[src/rtl/fpu_pkg.sv]
// Shared FPU types: rounding modes, exception flags and
// encodings for the special results of a float format.
package fpu_pkg;

    typedef enum logic [2:0] {
        RNE = 3'b000,
        RTZ = 3'b001,
        RDN = 3'b010,
        RUP = 3'b011,
        RMM = 3'b100
    } roundmode_e;

    typedef struct packed {
        logic nv;
        logic dz;
        logic of;
        logic uf;
        logic nx;
    } fflags_t;

    // Encodings are returned right-aligned; callers truncate to their width.
    function automatic logic [63:0] fp_inf(
        input int   ew,
        input int   mw,
        input logic sign
    );
        logic [63:0] r;
        r = ((64'd1 << ew) - 64'd1) << mw;
        r = r | ({63'd0, sign} << (ew + mw));
        return r;
    endfunction

    function automatic logic [63:0] fp_max_finite(
        input int   ew,
        input int   mw,
        input logic sign
    );
        logic [63:0] r;
        r = ((64'd1 << ew) - 64'd2) << mw;
        r = r | ((64'd1 << mw) - 64'd1);
        r = r | ({63'd0, sign} << (ew + mw));
        return r;
    endfunction

endpackage

[src/rtl/fpu_int2fp_pipe_if.sv]
// Operand/result handshake bundle of the int-to-float converter.
// master drives operands and out_ready_i; slave is the converter.
interface fpu_int2fp_pipe_if #(
    parameter int INT_W = 32,
    parameter int EXP_W = 8,
    parameter int MAN_W = 7
);
    logic                   in_valid_i;
    logic                   in_ready_o;
    logic [INT_W-1:0]       int_i;
    logic                   unsigned_i;
    logic [2:0]             rm_i;
    logic                   out_valid_o;
    logic                   out_ready_i;
    logic [EXP_W+MAN_W:0]   fp_o;
    logic [4:0]             status_o;

    modport master (
        output in_valid_i,
        output int_i,
        output unsigned_i,
        output rm_i,
        output out_ready_i,
        input  in_ready_o,
        input  out_valid_o,
        input  fp_o,
        input  status_o
    );

    modport slave (
        input  in_valid_i,
        input  int_i,
        input  unsigned_i,
        input  rm_i,
        input  out_ready_i,
        output in_ready_o,
        output out_valid_o,
        output fp_o,
        output status_o
    );
endinterface

[src/rtl/fpu_lzc.sv]
// Leading-zero counter with all-zero flag; count is 0 for zero input.
module fpu_lzc #(
    parameter  int WIDTH = 32,
    localparam int CNT_W = (WIDTH > 1) ? $clog2(WIDTH) : 1
) (
    input  logic [WIDTH-1:0] data,
    output logic [CNT_W-1:0] cnt,
    output logic             zero
);
    // Highest set bit wins because it is visited last.
    always_comb begin
        cnt = '0;
        for (int i = 0; i < WIDTH; i++) begin
            if (data[i]) cnt = CNT_W'(WIDTH - 1 - i);
        end
    end

    assign zero = ~|data;
endmodule

[src/rtl/fpu_int2fp_pipe.sv]
// Three-stage integer to float converter: capture, normalise,
// round/pack, with a collapsing valid/ready pipeline.
module fpu_int2fp_pipe
    import fpu_pkg::*;
#(
    parameter int INT_W = 32,
    parameter int EXP_W = 8,
    parameter int MAN_W = 7
) (
    input logic             clk_i,
    input logic             rst_ni,
    fpu_int2fp_pipe_if.slave io
);
    localparam int BIAS = 2 ** (EXP_W - 1) - 1;
    localparam int FP_W = 1 + EXP_W + MAN_W;
    localparam int LZ_W = $clog2(INT_W);
    localparam int CW   = ((EXP_W > LZ_W) ? EXP_W : LZ_W) + 2;
    localparam int FW   = INT_W + MAN_W + 1;
    localparam logic [CW-1:0] EMAX = CW'((2 ** EXP_W) - 1);

    if (INT_W < 2 || EXP_W < 2 || MAN_W < 1 || EXP_W + MAN_W > 62)
    begin : g_bad_fmt
        $error("fpu_int2fp_pipe: unsupported format");
    end

    logic              s1_valid, s2_valid, s3_valid;
    logic              ld1, ld2, ld3;

    assign ld3 = !s3_valid || io.out_ready_i;
    assign ld2 = !s2_valid || ld3;
    assign ld1 = !s1_valid || ld2;
    assign io.in_ready_o = ld1;

    // S1: capture sign and magnitude
    logic              in_sign;
    logic              s1_sign;
    logic [INT_W-1:0]  s1_mag;
    logic [2:0]        s1_rm;

    assign in_sign = !io.unsigned_i && io.int_i[INT_W-1];

    always_ff @(posedge clk_i or negedge rst_ni) begin
        if (!rst_ni) begin
            s1_valid <= 1'b0;
            s1_sign  <= 1'b0;
            s1_mag   <= '0;
            s1_rm    <= '0;
        end else if (ld1) begin
            s1_valid <= io.in_valid_i;
            if (io.in_valid_i) begin
                s1_sign <= in_sign;
                s1_mag  <= in_sign ? -io.int_i : io.int_i;
                s1_rm   <= io.rm_i;
            end
        end
    end

    // S2: normalise; the hidden bit is implied by !zero
    logic [LZ_W-1:0]   lz;
    logic              mag_zero;
    logic              s2_sign, s2_zero;
    logic [INT_W-2:0]  s2_frac;
    logic [CW-1:0]     s2_exp;
    logic [2:0]        s2_rm;

    fpu_lzc #(.WIDTH(INT_W)) u_lzc (
        .data (s1_mag),
        .cnt  (lz),
        .zero (mag_zero)
    );

    always_ff @(posedge clk_i or negedge rst_ni) begin
        if (!rst_ni) begin
            s2_valid <= 1'b0;
            s2_sign  <= 1'b0;
            s2_zero  <= 1'b0;
            s2_frac  <= '0;
            s2_exp   <= '0;
            s2_rm    <= '0;
        end else if (ld2) begin
            s2_valid <= s1_valid;
            if (s1_valid) begin
                s2_sign <= s1_sign;
                s2_zero <= mag_zero;
                s2_frac <= (INT_W-1)'(s1_mag << lz);
                s2_exp  <= CW'(INT_W - 1) - CW'(lz);
                s2_rm   <= s1_rm;
            end
        end
    end

    // S3: round and pack
    logic [FW-1:0]     ext;
    logic [MAN_W-1:0]  kept;
    logic              guard, sticky;
    logic              m_rtz, m_rdn, m_rup, m_rmm;
    logic              rnd_inc, to_inf;
    logic [MAN_W:0]    man_sum;
    logic [CW-1:0]     bexp;
    logic              ovf;
    logic [FP_W-1:0]   fp_nxt;
    fflags_t           st_nxt;

    // Zero padding makes narrow integers exact without a special case.
    assign ext    = {s2_frac, {(MAN_W + 2){1'b0}}};
    assign kept   = ext[FW-1 -: MAN_W];
    assign guard  = ext[FW-1-MAN_W];
    assign sticky = |ext[FW-2-MAN_W:0];

    assign m_rtz = (s2_rm == RTZ);
    assign m_rdn = (s2_rm == RDN);
    assign m_rup = (s2_rm == RUP);
    assign m_rmm = (s2_rm == RMM);

    always_comb begin
        rnd_inc = guard & (sticky | kept[0]);
        to_inf  = 1'b1;
        unique case (1'b1)
            m_rtz: begin
                rnd_inc = 1'b0;
                to_inf  = 1'b0;
            end
            m_rdn: begin
                rnd_inc = s2_sign & (guard | sticky);
                to_inf  = s2_sign;
            end
            m_rup: begin
                rnd_inc = !s2_sign & (guard | sticky);
                to_inf  = !s2_sign;
            end
            m_rmm: rnd_inc = guard;
            default: ;
        endcase
    end

    assign man_sum = {1'b0, kept} + {{MAN_W{1'b0}}, rnd_inc};
    assign bexp    = s2_exp + CW'(BIAS)
                   + {{(CW-1){1'b0}}, man_sum[MAN_W]};
    assign ovf     = (bexp >= EMAX);

    always_comb begin
        fp_nxt = '0;
        st_nxt = '0;
        if (!s2_zero) begin
            st_nxt.nx = guard | sticky;
            if (ovf) begin
                st_nxt.of = 1'b1;
                st_nxt.nx = 1'b1;
                fp_nxt = to_inf
                    ? FP_W'(fp_inf(EXP_W, MAN_W, s2_sign))
                    : FP_W'(fp_max_finite(EXP_W, MAN_W, s2_sign));
            end else begin
                fp_nxt = {s2_sign, bexp[EXP_W-1:0],
                          man_sum[MAN_W-1:0]};
            end
        end
    end

    logic [FP_W-1:0]   s3_fp;
    fflags_t           s3_st;

    always_ff @(posedge clk_i or negedge rst_ni) begin
        if (!rst_ni) begin
            s3_valid <= 1'b0;
            s3_fp    <= '0;
            s3_st    <= '0;
        end else if (ld3) begin
            s3_valid <= s2_valid;
            if (s2_valid) begin
                s3_fp <= fp_nxt;
                s3_st <= st_nxt;
            end
        end
    end

    assign io.out_valid_o = s3_valid;
    assign io.fp_o        = s3_fp;
    assign io.status_o    = s3_st;
endmodule

[src/flat_wrapper.sv]
// flat-port wrapper written by rule: the top's interface ports become plain ports
module fpu_int2fp_pipe_flat import fpu_pkg::*;
#(
    parameter int INT_W = 32,
    parameter int EXP_W = 8,
    parameter int MAN_W = 7
)
  (clk_i, rst_ni, io_in_valid_i, io_int_i, io_unsigned_i, io_rm_i, io_out_ready_i, io_in_ready_o, io_out_valid_o, io_fp_o, io_status_o);
  fpu_int2fp_pipe_if #(.INT_W(INT_W), .EXP_W(EXP_W), .MAN_W(MAN_W)) io_i ();
  input logic clk_i;
  input logic rst_ni;
  input wire logic [$bits(io_i.in_valid_i)-1:0] io_in_valid_i;
  input wire logic [$bits(io_i.int_i)-1:0] io_int_i;
  input wire logic [$bits(io_i.unsigned_i)-1:0] io_unsigned_i;
  input wire logic [$bits(io_i.rm_i)-1:0] io_rm_i;
  input wire logic [$bits(io_i.out_ready_i)-1:0] io_out_ready_i;
  output wire logic [$bits(io_i.in_ready_o)-1:0] io_in_ready_o;
  output wire logic [$bits(io_i.out_valid_o)-1:0] io_out_valid_o;
  output wire logic [$bits(io_i.fp_o)-1:0] io_fp_o;
  output wire logic [$bits(io_i.status_o)-1:0] io_status_o;
  assign io_i.in_valid_i = io_in_valid_i;
  assign io_i.int_i = io_int_i;
  assign io_i.unsigned_i = io_unsigned_i;
  assign io_i.rm_i = io_rm_i;
  assign io_i.out_ready_i = io_out_ready_i;
  assign io_in_ready_o = io_i.in_ready_o;
  assign io_out_valid_o = io_i.out_valid_o;
  assign io_fp_o = io_i.fp_o;
  assign io_status_o = io_i.status_o;
  fpu_int2fp_pipe #(.INT_W(INT_W), .EXP_W(EXP_W), .MAN_W(MAN_W)) u_core (.clk_i(clk_i), .rst_ni(rst_ni), .io(io_i));
endmodule
[config.mk]
export PLATFORM = ihp-sg13g2
export DESIGN_NAME = fpu_int2fp_pipe_flat
export DESIGN_NICKNAME = d
export VERILOG_FILES = /design/src/rtl/fpu_pkg.sv /design/src/rtl/fpu_int2fp_pipe_if.sv /design/src/rtl/fpu_lzc.sv /design/src/rtl/fpu_int2fp_pipe.sv /design/src/flat_wrapper.sv
export SDC_FILE = /design/constraint.sdc
export NUM_CORES = 1
export LEC_CHECK = 0
export ABC_CLOCK_PERIOD_IN_PS = 1740
export BUFFER_PORTS_ARGS = -buffer_cell sg13g2_buf_2
export CORE_MARGIN = 17
export CORE_UTILIZATION = 36
export CTS_BUF_LIST = sg13g2_buf_16
export DETAILED_ROUTE_END_ITERATION = 8
export GPL_ROUTABILITY_DRIVEN = 0
export GPL_TIMING_DRIVEN = 0
export PLACE_DENSITY_LB_ADDON = 0.25
export SYNTH_ARGS = -nofsm -noshare
export SYNTH_HDL_FRONTEND = slang
export SYNTH_SLANG_ARGS = --single-unit
[constraint.sdc]
create_clock -name clk_i -period 1.74 [get_ports clk_i]
set_clock_uncertainty 0.1 [all_clocks]
set_input_delay 0.174 -clock clk_i [delete_from_list [all_inputs] [get_ports clk_i]]
set_output_delay 0.174 -clock clk_i [all_outputs]
set_load 0.01 [all_outputs]
==> impl_metrics.toml, run 1 <==
[run_status]
status = "finished with violations"
violations = "fanout limit, setup timing"

[synthesis]
yosys-top-cells-area = "dfrbpq_1, o21ai_1, nand2_1"
synth.avg_cell_area_um2 = 15.3
synthCells = 828
syn-cell-area_um2 = 12600
yosys.area.top_type = "dfrbpq_1"
synth_cell_types = 37
ys.flop_type = "dfrbpq_1"
yosys_warnings = 1
ys_ff_latch = 96
yosysSeqAreaShare = 0.372
synth_top_area_share = 0.372

[timing]
fin_crit_sh = 1.24
rsz0062_at_grt = "true"
fmax_mhz = 463
hold_violations = 0
drv_fanout = 1
layout_min_cycle_time_ns = 2.16
layout_setup_ws_ns = -0.420
drv_slew = 0
whs_ns = 0.0334
worstMarginPinSlew_ns = 0.330
max_slew_margin = 0.869
setup_violations = 30

[global_routing]
grt_overflow = 0
grt_usage = 0.0855
grt_max_degree = 17
grt_pass1_wl_mm = 48.2
first_global_vias = 7038
antenna_found_initial = 0

[cts]
clk_pin_slew_ns = 0.03
cts_tree = "done"
holdBufCountCts = 0
insertion_delay_ns = 0.23
cts_max_level = 4
cts_num_sinks = 96
cts_buffer_depth = 2
clockRootBuffer = "buf_16"
numCtsBuffers = 17

[routing]
wl_mm = 31.5
routed_via_density = 6.33
drt_first_pass_iters = 4
drc_errors = 0
vias = 6960
drt_iter0_drc = 591
ant_nets = 0
wire_per_inst_um = 28.6

[finish]
fin_nets = 1127
layout_commonest_cell = "buf_1"
regArea_um2 = 4750
syn2layout_area_growth_pct = 29.9
final_area_um2 = 16400
final_cell_mix = "buf_1, o21ai_1, buf_2, nand2_1, dfrbpq_1"
diodes = 0
drive_above_1_share = 0.252
multi_input_area_um2 = 6940
fillers = 2094

[worst_hold_path]
holdCritPathClass = "in -> reg"

[critical_path]
start_kind = "register"
crit_arrival_ns = 2.15
timing.critical_path.fanout_max = 5
cp-end-kind = "register"
critical_path_required_ns = 1.73
path_class = "reg -> reg"

[power_and_ir_drop]
seqPwrFrac = 0.415
pwr-share-comb = 0.371
peakVddDrop_v = 0.0138
power.density_nw_per_um2 = 615
power_switching_uw = 2790
clkPwrFrac = 0.214
switching_share = 0.277
p_leak_uw = 1.25
p_int_uw = 7290

[placement]
io_buffers = 58
place.detailed.hpwl_mm = 23.8
placed_area_um2 = 13700

[floorplan]
rows = 49
fp.dieW_um = 221
ios = 63
core_um2 = 34600
initial_utilization = 0.365
dieArea_um2 = 49000
die_h_um = 221
taps = 0

[job]
drv_cap = 0
==> per-stage QoR <==
step / setup TNS [ns] / instances / worst slack (ns) / utilization / power, uW
after CTS: -7.51 / 1068 / -0.399 / 0.463 / 9900
final: -8.58 / 1099 / -0.420 / 0.474 / 10100
after detailed placement: -30.75 / 953 / -1.08 / 0.396 / 7070
after global routing: -11.09 / 1099 / -0.517 / 0.474 / 10600
after floorplan: -0.0718 / 831 / -0.0410 / - / 6160
after global placement: -13.00 / 889 / -0.482 / 0.383 / 6950
==> final timing paths <==
path | depth (start not counted) | slack (ns) | start | end
max reg2reg | 15 | -0.42 | u_core.s1_mag[4]$_DFFE_PN0P_ | u_core.s2_frac[26]$_DFFE_PN0P_
max | 15 | -0.42 | u_core.s1_mag[4]$_DFFE_PN0P_ | u_core.s2_frac[26]$_DFFE_PN0P_
min | 2 | 0.03 | io_in_valid_i | u_core.s1_valid$_DFFE_PN0P_
min reg2reg | 2 | 0.18 | u_core.io.fp_o[15]$_DFFE_PN0P_ | u_core.io.fp_o[15]$_DFFE_PN0P_
min in group asynchronous | 2 | 0.28 | rst_ni | u_core.s1_mag[2]$_DFFE_PN0P_
max in group asynchronous | 6 | 0.44 | rst_ni | u_core.s2_frac[16]$_DFFE_PN0P_
==> state kept, by name, summed over array words and instances (netlist names) <==
signal                 cells
u_core.s2_zero             1
u_core.s1_valid            1
u_core.io.status_o         1
u_core.s2_valid            1
u_core.s2_frac            31
u_core.s2_rm               3
u_core.io.out_valid_o      1
u_core.io.fp_o            15
u_core.s2_sign             1
u_core.s1_sign             1
u_core.s1_mag             32
u_core.s1_rm               3
u_core.s2_exp              5
==> power groups by stage <==
stage               registers, uW  clock network [uW]  logic, uW
floorplan                    4070                   0       2090
global placement             4110                   0       2840
detailed placement           4110                   0       2970
CTS                          4170                2190       3550
global route                 4240                2270       4040
finish                       4190                2150       3740
==> worst max-delay path, cell delays in order, from the launching register on <==
cell and delay (ns):
dfrbpq_2 0.19, buf_8 0.08, or4_1 0.21, a21oi_2 0.07, o21ai_1 0.09, buf_1 0.09, a21oi_2 0.09, buf_8 0.09
buf_16 0.07, buf_16 0.06, mux2_1 0.16, a221oi_1 0.15, buf_2 0.13, nand4_1 0.14, a221oi_1 0.25, a21oi_1 0.06
==> what timing repair did <==
action	4_1_cts	5_1_grt
setup endpoints to repair	60	58
gates resized for setup	161	55
setup buffers	114	62
pin swaps	68	74
==> cells in the mapped netlist (9+ instances only) <==
cell type / instances
a21o_1: 19
a21oi_1: 31
a221oi_1: 23
a22oi_1: 24
and2_1: 14
buf_1: 39
buf_2: 21
buf_4: 11
buf_8: 14
dfrbpq_1: 96
inv_1: 39
mux2_1: 34
mux2_2: 9
mux4_1: 11
nand2_1: 99
nand2b_1: 22
nand3_1: 18
nor2_1: 44
nor2b_1: 10
nor3_1: 29
nor4_1: 16
o21ai_1: 111
or2_1: 15
xnor2_1: 22
xor2_1: 20
==> per-layer routing <==
layer | vias up | track usage | wire (um)
Metal5 | - | 0 | 0
Metal4 | 0 | 0.00467 | 1720
Metal3 | 230 | 0.129 | 13100
Metal2 | 3235 | 0.219 | 16700
Metal1 | 3495 | - | -
==> cell families (layout without fill, tap and decap cells) <==
logic type | count (synthesis) | in the layout | share of synthesized area
and+or+nand+nor | 296 | 296 | 0.206
AOI/OAI and AO/OA | 212 | 212 | 0.173
buffers and inverters | 127 | 395 | 0.104
DFF | 96 | 96 | 0.372
muxes | 54 | 54 | 0.0963
xor gates and xnor gates | 42 | 42 | 0.0483
other | 1 | 4 | 0.000575
==> area by class of cell <==
type | instances | share of cell area
Multi-Input combinational cell | 604 | 0.423
Sequential cell | 96 | 0.290
Timing Repair Buffer | 264 | 0.165
Buffer | 61 | 0.0558
Clock buffer | 17 | 0.0470
Inverter | 39 | 0.0129
Clock inverter | 14 | 0.00465
Tie cell | 4 | 0.00177
(Power assumes the default switching activity.)
==> inputs of run 2 (changes only) <==
- ABC_CLOCK_PERIOD_IN_PS: 1740 -> 2500
- RECOVER_POWER: not set -> 50
- clock period: 1.74 -> 2.5 ns (I/O delays scaled with it)
==> run 2 against run 1 <==
Effect of this change: the run ends with fanout limit unresolved; setup slack better by 0.57 ns; via count is 7.8% lower; critical path depth unchanged; non-clock buffer count down 96; sequential cell count unchanged; count of clock-buffer cells in the layout did not move; highest routed layer unchanged.
==> impl_metrics.toml, run 2 (synthesis gave the netlist of run 1 again) <==
[timing]
drv_fanout = 1
layout_setup_ws_ns = 0.147
drv_slew = 0
fin_crit_sh = 0.941
hold_violations = 0
whs_ns = 0.101
worstMarginPinSlew_ns = 0.346
max_slew_margin = 0.862
layout_min_cycle_time_ns = 2.35
fmax_mhz = 425
setup_violations = 0

[routing]
routed_via_density = 6.49
wire_per_inst_um = 29.1
drc_errors = 0
drt_iter0_drc = 356
drt_first_pass_iters = 4
vias = 6419
route.metal4.wl_mm = 1.09
route.metal3.wl_mm = 13.0
ant_nets = 0
wl_mm = 28.8
metal2_length_mm = 14.7

[critical_path]
regToRegEndpoint = "u_core.s2_frac[23]$_DFFE_PN0P_"
r2r_cells = 15
path_class = "reg -> reg"
r2r_slack_ns = 0.15
r2r_start = "u_core.s1_mag[1]$_DFFE_PN0P_"
cp-end-kind = "register"
crit_arrival_ns = 2.34
critical_path_required_ns = 2.49
timing.critical_path.fanout_max = 8
start_kind = "register"

[floorplan]
ios = 63
fp.dieW_um = 221
die_h_um = 221
core_um2 = 34600
taps = 0
rows = 49
initial_utilization = 0.365
dieArea_um2 = 49000

[global_routing]
grt_overflow = 0
antenna_found_initial = 0
grt_pass1_wl_mm = 44.5
grt_usage = 0.0790
first_global_vias = 6528
grt_max_degree = 17

[finish]
fin_nets = 1031
drive_above_1_share = 0.155
final_cell_mix = "buf_1, o21ai_1, nand2_1, dfrbpq_1, buf_2"
layout_commonest_cell = "buf_1"
diodes = 0
regMostFlops = "u_core.s1_mag"
largest_reg_flops = 32
syn2layout_area_growth_pct = 15.9

[run_status]
status = "finished with violations"
violations = "fanout limit"

[placement]
place.detailed.hpwl_mm = 23.3
pre_cts_slack_ns = -0.343
io_buffers = 58

[cts]
clockRootBuffer = "buf_16"
cts_max_level = 4
numCtsBuffers = 17
cts_num_sinks = 96
holdBufCountCts = 0
clk_pin_slew_ns = 0.03
cts_buffer_depth = 2
cts_tree = "done"
insertion_delay_ns = 0.22

[job]
drv_cap = 0

[worst_hold_path]
worst_hold_path.endpoint = "u_core.s1_valid$_DFFE_PN0P_"
min_delay_path_depth = 2
hold_start = "io_in_valid_i"
holdCritPathClass = "in -> reg"

[power_and_ir_drop]
peakVddDrop_v = 0.00617
power_switching_uw = 1740
clkPwrFrac = 0.225
power.density_nw_per_um2 = 436
p_leak_uw = 1.33
p_int_uw = 4650
seqPwrFrac = 0.444
power.total_uw = 6390
pwr-share-comb = 0.330
switching_share = 0.272
## run 2: cell count changes in the layout (fill, tap and decap cells not counted), moves of 9 or more
| cell | previous run | this run |
|---|---|---|
| a21oi_1 | 20 | 31 |
| a21oi_2 | 15 | 4 |
| buf_1 | 174 | 116 |
| buf_16 | 29 | 20 |
| buf_2 | 92 | 77 |
| buf_8 | 33 | 15 |
| dfrbpq_1 | 70 | 96 |
| dfrbpq_2 | 26 | 0 |
| inv_1 | 53 | 39 |
| nor2_1 | 32 | 44 |
| nor2_2 | 15 | 3 |
| nor3_1 | 17 | 29 |
| nor3_2 | 12 | 0 |
## run 2: per-stage QoR
stage,instances,setup TNS [ns],area [um2],utilization
6_report,989,0,14600,0.423
5_1_grt,989,-0.00571,14600,0.423
4_1_cts,974,0,14500,0.419
3_5_place_dp,954,-3.34,13600,0.395
3_3_place_gp,889,0,13200,0.381
2_1_floorplan,831,0,12700,-
## run 2: how the worst max path moves through the flow
stage | start | end | cells after the start
floorplan | u_core.s1_mag[26]$_DFFE_PN0P_ | u_core.s2_frac[27]$_DFFE_PN0P_ | 12
global placement | u_core.s1_mag[16]$_DFFE_PN0P_ | u_core.s2_frac[26]$_DFFE_PN0P_ | 12
detailed placement | u_core.s1_mag[26]$_DFFE_PN0P_ | u_core.s2_frac[17]$_DFFE_PN0P_ | 18
CTS | u_core.s1_mag[18]$_DFFE_PN0P_ | u_core.s2_frac[26]$_DFFE_PN0P_ | 14
global route | u_core.s1_mag[1]$_DFFE_PN0P_ | u_core.s2_frac[17]$_DFFE_PN0P_ | 17
finish | u_core.s1_mag[1]$_DFFE_PN0P_ | u_core.s2_frac[23]$_DFFE_PN0P_ | 15
## run 2: cell type report
| class | count | area (um2) |
|---|---|---|
| sequential | 96 | 4700 |
| clock buffer | 17 | 771 |
| timing repair buffer | 141 | 1190 |
| fill | 2158 | 19900 |
| multi-input combinational | 604 | 6630 |
| inverter | 39 | 212 |
| tie | 4 | 29.0 |
| buffer | 88 | 1100 |
## run 2: timing repair
item / CTS / global route
cloned: 0 / 0
setup buffers: 3 / 15
endpoints found under the setup margin: 20 / 15
resized for setup: 15 / 18
hold endpoints to repair: 0 / 0
pin swaps: 4 / 13
## run 2: critical path, stage by stage, from the launching register on
cell      delay [ns]
dfrbpq_1        0.17
buf_4           0.09
buf_2           0.13
nand2b_1        0.09
a221oi_1        0.07
o21ai_1         0.18
buf_1           0.11
nand2_1         0.08
nand2_1         0.06
buf_2           0.08
buf_2           0.14
buf_4           0.14
buf_2           0.14
mux2_1          0.23
a221oi_1        0.30
o21ai_1         0.11
## run 2: power by group through the flow
stage | sequential, uW | combinational, uW | clock, uW
final | 2840 | 2110 | 1440
after global routing | 2870 | 2300 | 1530
after CTS | 2840 | 2070 | 1470
after detailed placement | 2860 | 2040 | 0
after global placement | 2850 | 1960 | 0
after floorplan | 2830 | 1440 | 0
## run 2: routing by layer
layer | share of wire | track usage | vias to the layer above
Metal5 | 0 | 0 | -
Metal4 | 0.038 | 0.00305 | 0
Metal3 | 0.45 | 0.129 | 142
Metal2 | 0.51 | 0.190 | 2995
Metal1 | - | - | 3282
==> inputs of run 3 (changes only) <==
- CTS_BUF_LIST: sg13g2_buf_16 -> sg13g2_buf_8
==> run 3 against run 2 <==
Effect of this change: the flow still finishes with violations (fanout limit); cell count is 0.20% lower; register-to-register slack hardly changed; global-route usage hardly changed; combinational power hardly changed.
==> impl_metrics.toml, run 3 (synthesis gave the netlist of run 1 again) <==
[power_and_ir_drop]
peakVddDrop_v = 0.00992
power.total_uw = 5830
p_int_uw = 4160
power_switching_uw = 1660
pwr-share-comb = 0.362
seqPwrFrac = 0.486
power.density_nw_per_um2 = 408
switching_share = 0.286
clkPwrFrac = 0.152
p_leak_uw = 1.34

[timing]
fin_crit_sh = 0.943
rsz0062_at_grt = "false"
hold_violations = 0
layout_min_cycle_time_ns = 2.36
fmax_mhz = 424
worstMarginPinSlew_ns = 0.323
drv_slew = 0
setup_violations = 0
drv_fanout = 1
max_slew_margin = 0.871
tns_ns = 0

[cts]
cts_num_sinks = 96
clk_pin_slew_ns = 0.03
cts_buffer_depth = 2
holdBufCountCts = 0
clockRootBuffer = "buf_8"
numCtsBuffers = 17
cts_max_level = 4
insertion_delay_ns = 0.24
cts_tree = "done"

[floorplan]
dieArea_um2 = 49000
core_um2 = 34600
ios = 63
taps = 0
initial_utilization = 0.365
rows = 49
fp.dieW_um = 221
die_h_um = 221

[routing]
wl_mm = 28.9
ant_nets = 0
drt_first_pass_iters = 4
vias = 6401
drc_errors = 0
routed_via_density = 6.49
wire_per_inst_um = 29.2
drt_iter0_drc = 374

[critical_path]
cp-end-kind = "register"
critical_path_required_ns = 2.50
timing.critical_path.fanout_max = 8
start_kind = "register"
crit_arrival_ns = 2.36
path_class = "reg -> reg"
r2r_cells = 15

[placement]
place.detailed.hpwl_mm = 23.3
io_buffers = 58

[worst_hold_path]
holdCritPathClass = "in -> reg"
min_delay_path_depth = 2

[global_routing]
antenna_found_initial = 0
first_global_vias = 6518
grt_max_degree = 17
grt_usage = 0.0789
grt_overflow = 0
grt_pass1_wl_mm = 44.4

[job]
drv_cap = 0

[finish]
fin_nets = 1029
syn2layout_area_growth_pct = 13.0
final_cell_mix = "buf_1, o21ai_1, nand2_1, dfrbpq_1, buf_2"
regMostFlops = "u_core.s1_mag"
largest_reg_flops = 32
layout_commonest_cell = "buf_1"
diodes = 0
drive_above_1_share = 0.157

[run_status]
violations = "fanout limit"
status = "finished with violations"
[run 3: changes by cell type in the layout (fill, tap and decap cells not counted), sizes merged]
cell  previous run  this run
buf            246       244
[run 3: worst max-delay path: stages, from the launching register on]
cell      delay, ns
dfrbpq_1       0.17
buf_4          0.07
buf_2          0.12
nand2b_1       0.10
a221oi_1       0.14
o21ai_1        0.14
a221oi_1       0.20
buf_4          0.16
buf_8          0.08
buf_2          0.14
nor3_1         0.07
a221oi_1       0.09
buf_2          0.12
nand4_1        0.17
a221oi_1       0.28
a21oi_1        0.07
[run 3: power by group through the flow]
stage | sequential, uW | clock [uW] | combinational [uW]
2_1_floorplan | 2830 | 0 | 1440
3_3_place_gp | 2850 | 0 | 1960
3_5_place_dp | 2860 | 0 | 2040
4_1_cts | 2840 | 900 | 2070
5_1_grt | 2870 | 955 | 2300
6_report | 2830 | 883 | 2110
[run 3: what timing repair did]
action / CTS / global route
setup endpoints to repair: 20 / 16
gates resized for setup: 16 / 20
setup buffers: 3 / 13
pin swaps: 5 / 13
[run 3: final timing paths]
check	start	to	slack [ns]
worst max register to register	u_core.s1_mag[1]$_DFFE_PN0P_	u_core.s2_frac[26]$_DFFE_PN0P_	0.14
max in group asynchronous	rst_ni	u_core.s1_mag[10]$_DFFE_PN0P_	1.42
worst min-delay path	io_in_valid_i	u_core.s1_valid$_DFFE_PN0P_	0.08
worst max-delay path	u_core.s1_mag[1]$_DFFE_PN0P_	u_core.s2_frac[26]$_DFFE_PN0P_	0.14
min in group asynchronous	rst_ni	u_core.s1_mag[30]$_DFFE_PN0P_	0.49
worst min register to register	u_core.io.fp_o[2]$_DFFE_PN0P_	u_core.io.fp_o[2]$_DFFE_PN0P_	0.18
[run 3: layout make-up]
cell class | count | area (um2)
Multi-Input combinational cell | 604 | 6630
Tie cell | 4 | 29.0
Fill cell | 2191 | 20300
Inverter | 39 | 212
Buffer | 88 | 1100
Clock buffer | 17 | 401
Sequential cell | 96 | 4700
Timing Repair Buffer | 139 | 1190
[run 3: layer usage]
metal | track usage | share of wire | vias to the layer above | routed length, um
Metal5 | 0 | 0 | - | 0
Metal4 | 0.00359 | 0.042 | 0 | 1220
Metal3 | 0.129 | 0.45 | 145 | 13000
Metal2 | 0.189 | 0.51 | 2976 | 14600
Metal1 | - | - | 3280 | -
[run 3: stage by stage]
step | worst slack, ns | cell area (um2) | instances | util | hold WS (ns)
floorplan | 0.657 | 12700 | 831 | - | 0.162
global placement | 0.175 | 13200 | 889 | 0.381 | 0.170
detailed placement | -0.343 | 13600 | 954 | 0.395 | 0.175
CTS | 0.0253 | 14100 | 974 | 0.408 | 0.0670
global route | 0.00354 | 14300 | 987 | 0.413 | 0.0633
finish | 0.143 | 14300 | 987 | 0.413 | 0.0814
